[src/rtl/norm_pkg.sv]
// Shared widths, rounding-mode codes and result layout for the norm_round stage.
// norm_res_t describes the default configuration; the modules build the same layout at their own widths.
package norm_pkg;

    localparam logic [1:0] RNE = 2'd0;
    localparam logic [1:0] RTZ = 2'd1;

    function automatic int exp_w(input int data_w);
        return $clog2(data_w) + 1;
    endfunction

    function automatic int sh_w(input int data_w);
        return $clog2(data_w) + 1;
    endfunction

    function automatic int res_w(input int data_w, input int mant_w);
        return 2 + exp_w(data_w) + mant_w;
    endfunction

    localparam int NR_DATA_W = 8;
    localparam int NR_MANT_W = 4;
    localparam int NR_EXP_W  = exp_w(NR_DATA_W);

    typedef struct packed {
        logic                 zero;
        logic                 inexact;
        logic [NR_EXP_W-1:0]  exp;
        logic [NR_MANT_W-1:0] mant;
    } norm_res_t;

endpackage

[src/rtl/norm_round_core.sv]
// Combinational round-to-nearest-even and exponent recovery for one normalized vector.
// Output is packed {zero, inexact, exp, mant}, identical in layout to norm_res_t.
module norm_round_core
    import norm_pkg::*;
#(
    parameter int          DATA_W   = NR_DATA_W,
    parameter int          MANT_W   = NR_MANT_W,
    parameter logic [1:0]  RND_MODE = RNE,
    localparam int         SH_W     = sh_w(DATA_W),
    localparam int         EXP_W    = exp_w(DATA_W),
    localparam int         RES_W    = res_w(DATA_W, MANT_W)
) (
    input  logic [DATA_W-1:0] vec,
    input  logic [SH_W-1:0]   shift,
    output logic [RES_W-1:0]  res
);

    typedef struct packed {
        logic              zero;
        logic              inexact;
        logic [EXP_W-1:0]  exp;
        logic [MANT_W-1:0] mant;
    } res_t;

    res_t              r;
    logic [MANT_W-1:0] kept;
    logic              guard;
    logic              sticky;
    logic              up;
    logic [EXP_W-1:0]  exp_pre;

    assign kept    = vec[DATA_W-1 -: MANT_W];
    assign guard   = vec[DATA_W-1-MANT_W];
    assign sticky  = |vec[DATA_W-2-MANT_W:0];
    assign up      = (RND_MODE == RNE) && guard && (sticky || kept[0]);
    assign exp_pre = EXP_W'(DATA_W - 1) - shift;

    always_comb begin
        r = '0;
        if (vec == '0) begin
            r.zero = 1'b1;
        end else begin
            r.inexact = guard || sticky;
            // Rounding an all-ones mantissa carries out: renormalize to 1.00..0 and bump the exponent.
            if (up && (&kept)) begin
                r.mant = {1'b1, {(MANT_W-1){1'b0}}};
                r.exp  = exp_pre + EXP_W'(1);
            end else begin
                r.mant = kept + MANT_W'(up);
                r.exp  = exp_pre;
            end
        end
    end

    assign res = r;

endmodule

[src/rtl/norm_round.sv]
// Two-stage registered rounding/packing stage behind the leading-zero normalizer.
// S1 holds the raw vector/shift, S2 holds the rounded result; handshake has no skid buffer.
module norm_round
    import norm_pkg::*;
#(
    parameter int  DATA_W = NR_DATA_W,
    parameter int  MANT_W = NR_MANT_W,
    localparam int SH_W   = sh_w(DATA_W),
    localparam int EXP_W  = exp_w(DATA_W)
) (
    input  logic              clk,
    input  logic              rst_n,
    input  logic              in_valid,
    output logic              in_ready,
    input  logic [DATA_W-1:0] in_vec,
    input  logic [SH_W-1:0]   in_shift,
    output logic              out_valid,
    input  logic              out_ready,
    output logic [MANT_W-1:0] out_mant,
    output logic [EXP_W-1:0]  out_exp,
    output logic              out_zero,
    output logic              out_inexact
);

    localparam int STAGES = 2;
    localparam int RES_W  = res_w(DATA_W, MANT_W);

    typedef struct packed {
        logic              zero;
        logic              inexact;
        logic [EXP_W-1:0]  exp;
        logic [MANT_W-1:0] mant;
    } res_t;

    logic [STAGES:1]   vld_pipe;
    logic [DATA_W-1:0] s1_vec;
    logic [SH_W-1:0]   s1_shift;
    logic [RES_W-1:0]  core_res;
    res_t              out_q;
    logic              out_free;

    // S2 can take a new result when empty or when its current result leaves this cycle.
    assign out_free = !vld_pipe[2] || out_ready;
    assign in_ready = !vld_pipe[1] || out_free;

    norm_round_core #(
        .DATA_W   (DATA_W),
        .MANT_W   (MANT_W),
        .RND_MODE (RNE)
    ) u_core (
        .vec   (s1_vec),
        .shift (s1_shift),
        .res   (core_res)
    );

    always_ff @(posedge clk or negedge rst_n) begin
        if (!rst_n) begin
            vld_pipe <= '0;
            s1_vec   <= '0;
            s1_shift <= '0;
            out_q    <= '0;
        end else begin
            if (in_ready) begin
                vld_pipe[1] <= in_valid;
                if (in_valid) begin
                    s1_vec   <= in_vec;
                    s1_shift <= in_shift;
                end
            end
            if (out_free) begin
                vld_pipe[2] <= vld_pipe[1];
                if (vld_pipe[1])
                    out_q <= core_res;
            end
        end
    end

    assign out_valid   = vld_pipe[2];
    assign out_mant    = out_q.mant;
    assign out_exp     = out_q.exp;
    assign out_zero    = out_q.zero;
    assign out_inexact = out_q.inexact;

endmodule

[config.mk]
export PLATFORM = ihp-sg13g2
export DESIGN_NAME = norm_round
export DESIGN_NICKNAME = d
export VERILOG_FILES = /design/src/rtl/norm_pkg.sv /design/src/rtl/norm_round_core.sv /design/src/rtl/norm_round.sv
export SDC_FILE = /design/constraint.sdc
export NUM_CORES = 1
export LEC_CHECK = 0
export ABC_AREA = 1
export BUFFER_PORTS_ARGS = -buffer_cell sg13g2_buf_2
export CORE_MARGIN = 22
export CORE_UTILIZATION = 43
export CTS_CLUSTER_DIAMETER = 40
export DETAILED_ROUTE_END_ITERATION = 8
export MAX_ROUTING_LAYER = Metal4
export PLACE_DENSITY_LB_ADDON = 0.1
export SYNTH_ARGS = -nofsm -noshare
export SYNTH_HDL_FRONTEND = slang
export SYNTH_SLANG_ARGS = --single-unit
[constraint.sdc]
create_clock -name clk -period 1.4 [get_ports clk]
set_input_delay 0.07 -clock clk [delete_from_list [all_inputs] [get_ports clk]]
set_output_delay 0.07 -clock clk [all_outputs]
set_load 0.01 [all_outputs]
==> impl_metrics.csv <==
group,metric,value,unit
run_status,status,"complete, no violations",
synth,synth_top_area_share,61.0,%
synth,synth_common_cells,"24 x dfrbpq_1, 15 x inv_1, 12 x a21oi_1",
timing,period_minus_slack,1.03,ns
synth,yosysMostFrequentCell,"dfrbpq_1",
setup_path,cp_top_family,"simple AND/OR/NAND/NOR gates",
route,drc,0,
global_route,grt_max_degree,9,
synth,yosysSeqAreaShare,61.0,%
setup_path,cp_slowest_cell,"dfrbpq_1",
die,fp.dieH,111,um
power_and_ir_drop,pwr-share-seq,70.5,%
power_and_ir_drop,ir_worst_vdd,6.14,mV
clock_network,htree_levels,2,
power_and_ir_drop,leakage,135,nW
route,wl_per_cell,22.4,um
die,std_cell_rows,17,
setup_path,cp-end-kind,"flip-flop",
flow_run,drv_cap,0,
power_and_ir_drop,p_sw_share,20.2,%
synth,syn_area_per_cell,17.5,sq um
synth,synth_cells,110,
power_and_ir_drop,clkPwrFrac,12.8,%
setup_path,r2r_cells,5,
synth,ys_seq_elements,24,
synth,ys_warn_count,1,
die,die_area,12300,sq um
timing,final-max-slew-violation-count,0,
route,drt_pass1_iterations,2,
synth,netlist_area,1930,sq um
clock_network,cts_tree,"done",
timing,finClkSkew,0.00743,ns
setup_path,path_cells,"nand3_1 > nand2_1 > buf_1 > nor2_1 > a21oi_1",
placed_design,portBuffers,27,
setup_path,cp_max_fo,8,
global_route,grt_pass1_vias,874,
cells_and_area,n_antenna_cell,0,
timing,finalCritPeriodShare,73.6,%
synth,synth_cell_types,21,
placed_design,hpwl,2640,um
placed_design,place_area,2200,sq um
clock_network,clock-root-buffer,"buf_2",
route,dr_wl_metal3,1610,um
timing,tightestPinTransition,0.254,ns
die,io_pins,28,
clock_network,cts_buffers,5,
setup_path,worstPathRequired,1.47,ns
setup_path,rrSetupSlack,0.37,ns
cells_and_area,design_area,2240,sq um
worst_hold_path,hold_depth,3,
die,initial_core_util,45.0,%
setup_path,crit_buf_inv,1,
clock_network,clock_path_buffers,2,
route,num_vias,787,
clock_network,insertion_delay,0.20,ns
timing,setup_violations,0,
global_route,grt_pass1_wl,5330,um
route,wl_metal2,1640,um
worst_hold_path,hold_end,"s1_vec[6]$_DFFE_PN0P_",
clock_network,ctsResizeCount,0,
setup_path,r2r-end,"s1_vec[5]$_DFFE_PN0P_",
clock_network,numClockSinks,24,
route,wl_metal4,11,um
route,drt-initial-drc-count,16,
route,antenna_left,0,
timing,slew_headroom,89.9,%
clock_network,hold_buffers,0,
global_route,antenna_found_initial,0,
global_route,grt_usage,5.67,%
synth,synth_top_area_cell,"dfrbpq_1",
placed_design,gp_congestion,0.647,
worst_hold_path,hold_path_startpoint,"in_vec[6]",
clock_network,postCtsSetupBuffers,0,
power_and_ir_drop,internal_power,1.27,mW
setup_path,r2r_start,"vld_pipe[2]$_DFFE_PN0P_",
power_and_ir_drop,p_per_area,707,nW/um^2
cells_and_area,area_growth,16.4,%
timing,hold_viol_final,0,
route,wl,3270,um
timing,drv_fanout,0,
power_and_ir_drop,combPwrFrac,16.7,%
setup_path,critPathKind,"reg2reg",
route,drt-vias-per-instance,5.39,
die,die_w,111,um
global_route,grt_overflow_total,0,
setup_path,critPathLaunchType,"flip-flop",
cells_and_area,nNetsFinal,164,
setup_path,slowest_delay,0.24,ns
synth,synth_fp_nets,126,
synth,synth-main-ff-cell,"dfrbpq_1",
timing,rsz0062_at_grt,"false",
cells_and_area,drive_above_1_share,28.8,%
timing,fin_tns_setup,0,ns
setup_path,cp_data_arrival_time,1.10,ns
power_and_ir_drop,switching_power,320,uW
clock_network,clkTransAtPathRegs,0.07,ns
die,tap-cell-count,0,
synth,synth_area_leaders,"dfrbpq_1 61%, a21oi_1 5.6%, inv_1 4.2%, nor2_1 4.1%, mux2_1 3.8%",
worst_hold_path,min_path_type,"in2reg",
timing,fmax,970,MHz
die,coreArea,4290,sq um
tightest hold or removal path, delay by kind of cell:
family | cells | cell delay [ns]
AOI/OAI and AO/OA | 1 | 0.03
and+or+nand+nor | 1 | 0.06
buffers and inverters | 1 | 0.06
cell usage in the layout, fill, tap and decap left out, drive strengths merged:
cell type   n
buf        38
dfrbpq     24
inv        18
a21oi      13
nand2      13
nor2       12
nand3       8
o21ai       8
mux2        4
nor3        3
nor2b       1
nand4       1
a21o        1
a22oi       1
nand2b      1
worst max-delay path by stage:
| stage | startpoint | slack [ns] | end | depth (start not counted) |
|---|---|---|---|---|
| after floorplan | vld_pipe[2]$_DFFE_PN0P_ | 0.47 | s1_vec[2]$_DFFE_PN0P_ | 4 |
| after global placement | vld_pipe[2]$_DFFE_PN0P_ | 0.44 | s1_vec[5]$_DFFE_PN0P_ | 5 |
| after detailed placement | vld_pipe[2]$_DFFE_PN0P_ | 0.40 | s1_vec[5]$_DFFE_PN0P_ | 5 |
| after CTS | vld_pipe[2]$_DFFE_PN0P_ | 0.37 | s1_vec[5]$_DFFE_PN0P_ | 5 |
| after global routing | vld_pipe[2]$_DFFE_PN0P_ | 0.26 | s1_shift[3]$_DFFE_PN0P_ | 5 |
| final | vld_pipe[2]$_DFFE_PN0P_ | 0.37 | s1_vec[5]$_DFFE_PN0P_ | 5 |
metrics by stage:
stage | setup slack [ns] | std cells | hold slack [ns] | power, mW | utilization, %
2_1_floorplan | 0.471 | 110 | 0.167 | 1.28 | -
3_3_place_gp | 0.442 | 141 | 0.246 | 1.40 | 51.3
3_5_place_dp | 0.397 | 141 | 0.247 | 1.41 | 51.3
4_1_cts | 0.373 | 146 | 0.0354 | 1.60 | 52.3
5_1_grt | 0.258 | 146 | 0.0318 | 1.67 | 52.3
6_report | 0.369 | 146 | 0.0389 | 1.59 | 52.3
power by group through the flow:
stage	Sequential (mW)	Combinational [mW]	Clock, mW
3_5_place_dp	1.14	0.272	0
2_1_floorplan	1.15	0.132	0
3_3_place_gp	1.13	0.270	0
4_1_cts	1.12	0.273	0.210
6_report	1.12	0.265	0.203
5_1_grt	1.13	0.303	0.242
state kept, by name (all words and copies together), names as in the netlist:
name / count
s1_vec: 8
out_exp: 4
out_mant: 4
s1_shift: 4
vld_pipe: 2
out_inexact: 1
out_zero: 1
layout make-up:
type,instances,area (sq um)
clock buffers,5,45.4
multi-input cells,66,628
repair buffers,33,288
fillers,264,2040
inverters,18,107
flip-flops and latches,24,1180
logic make-up (layout without fill, tap and decap cells):
logic type	Yosys count	in the layout	share of synthesized area (%)
flops	24	24	61.0
compound gates	23	23	11.4
mux	4	4	3.76
simple gates	39	39	17.4
buf+inv	20	56	6.49
metal layers:
layer / share of wire, % / vias up / global-route usage (%)
Metal5: 0 / - / -
Metal1: - / 451 / -
Metal4: 0.34 / 0 / 0
Metal2: 50 / 334 / 9.41
Metal3: 49 / 2 / 7.11
Note: power is estimated with default switching activity, not from simulation.
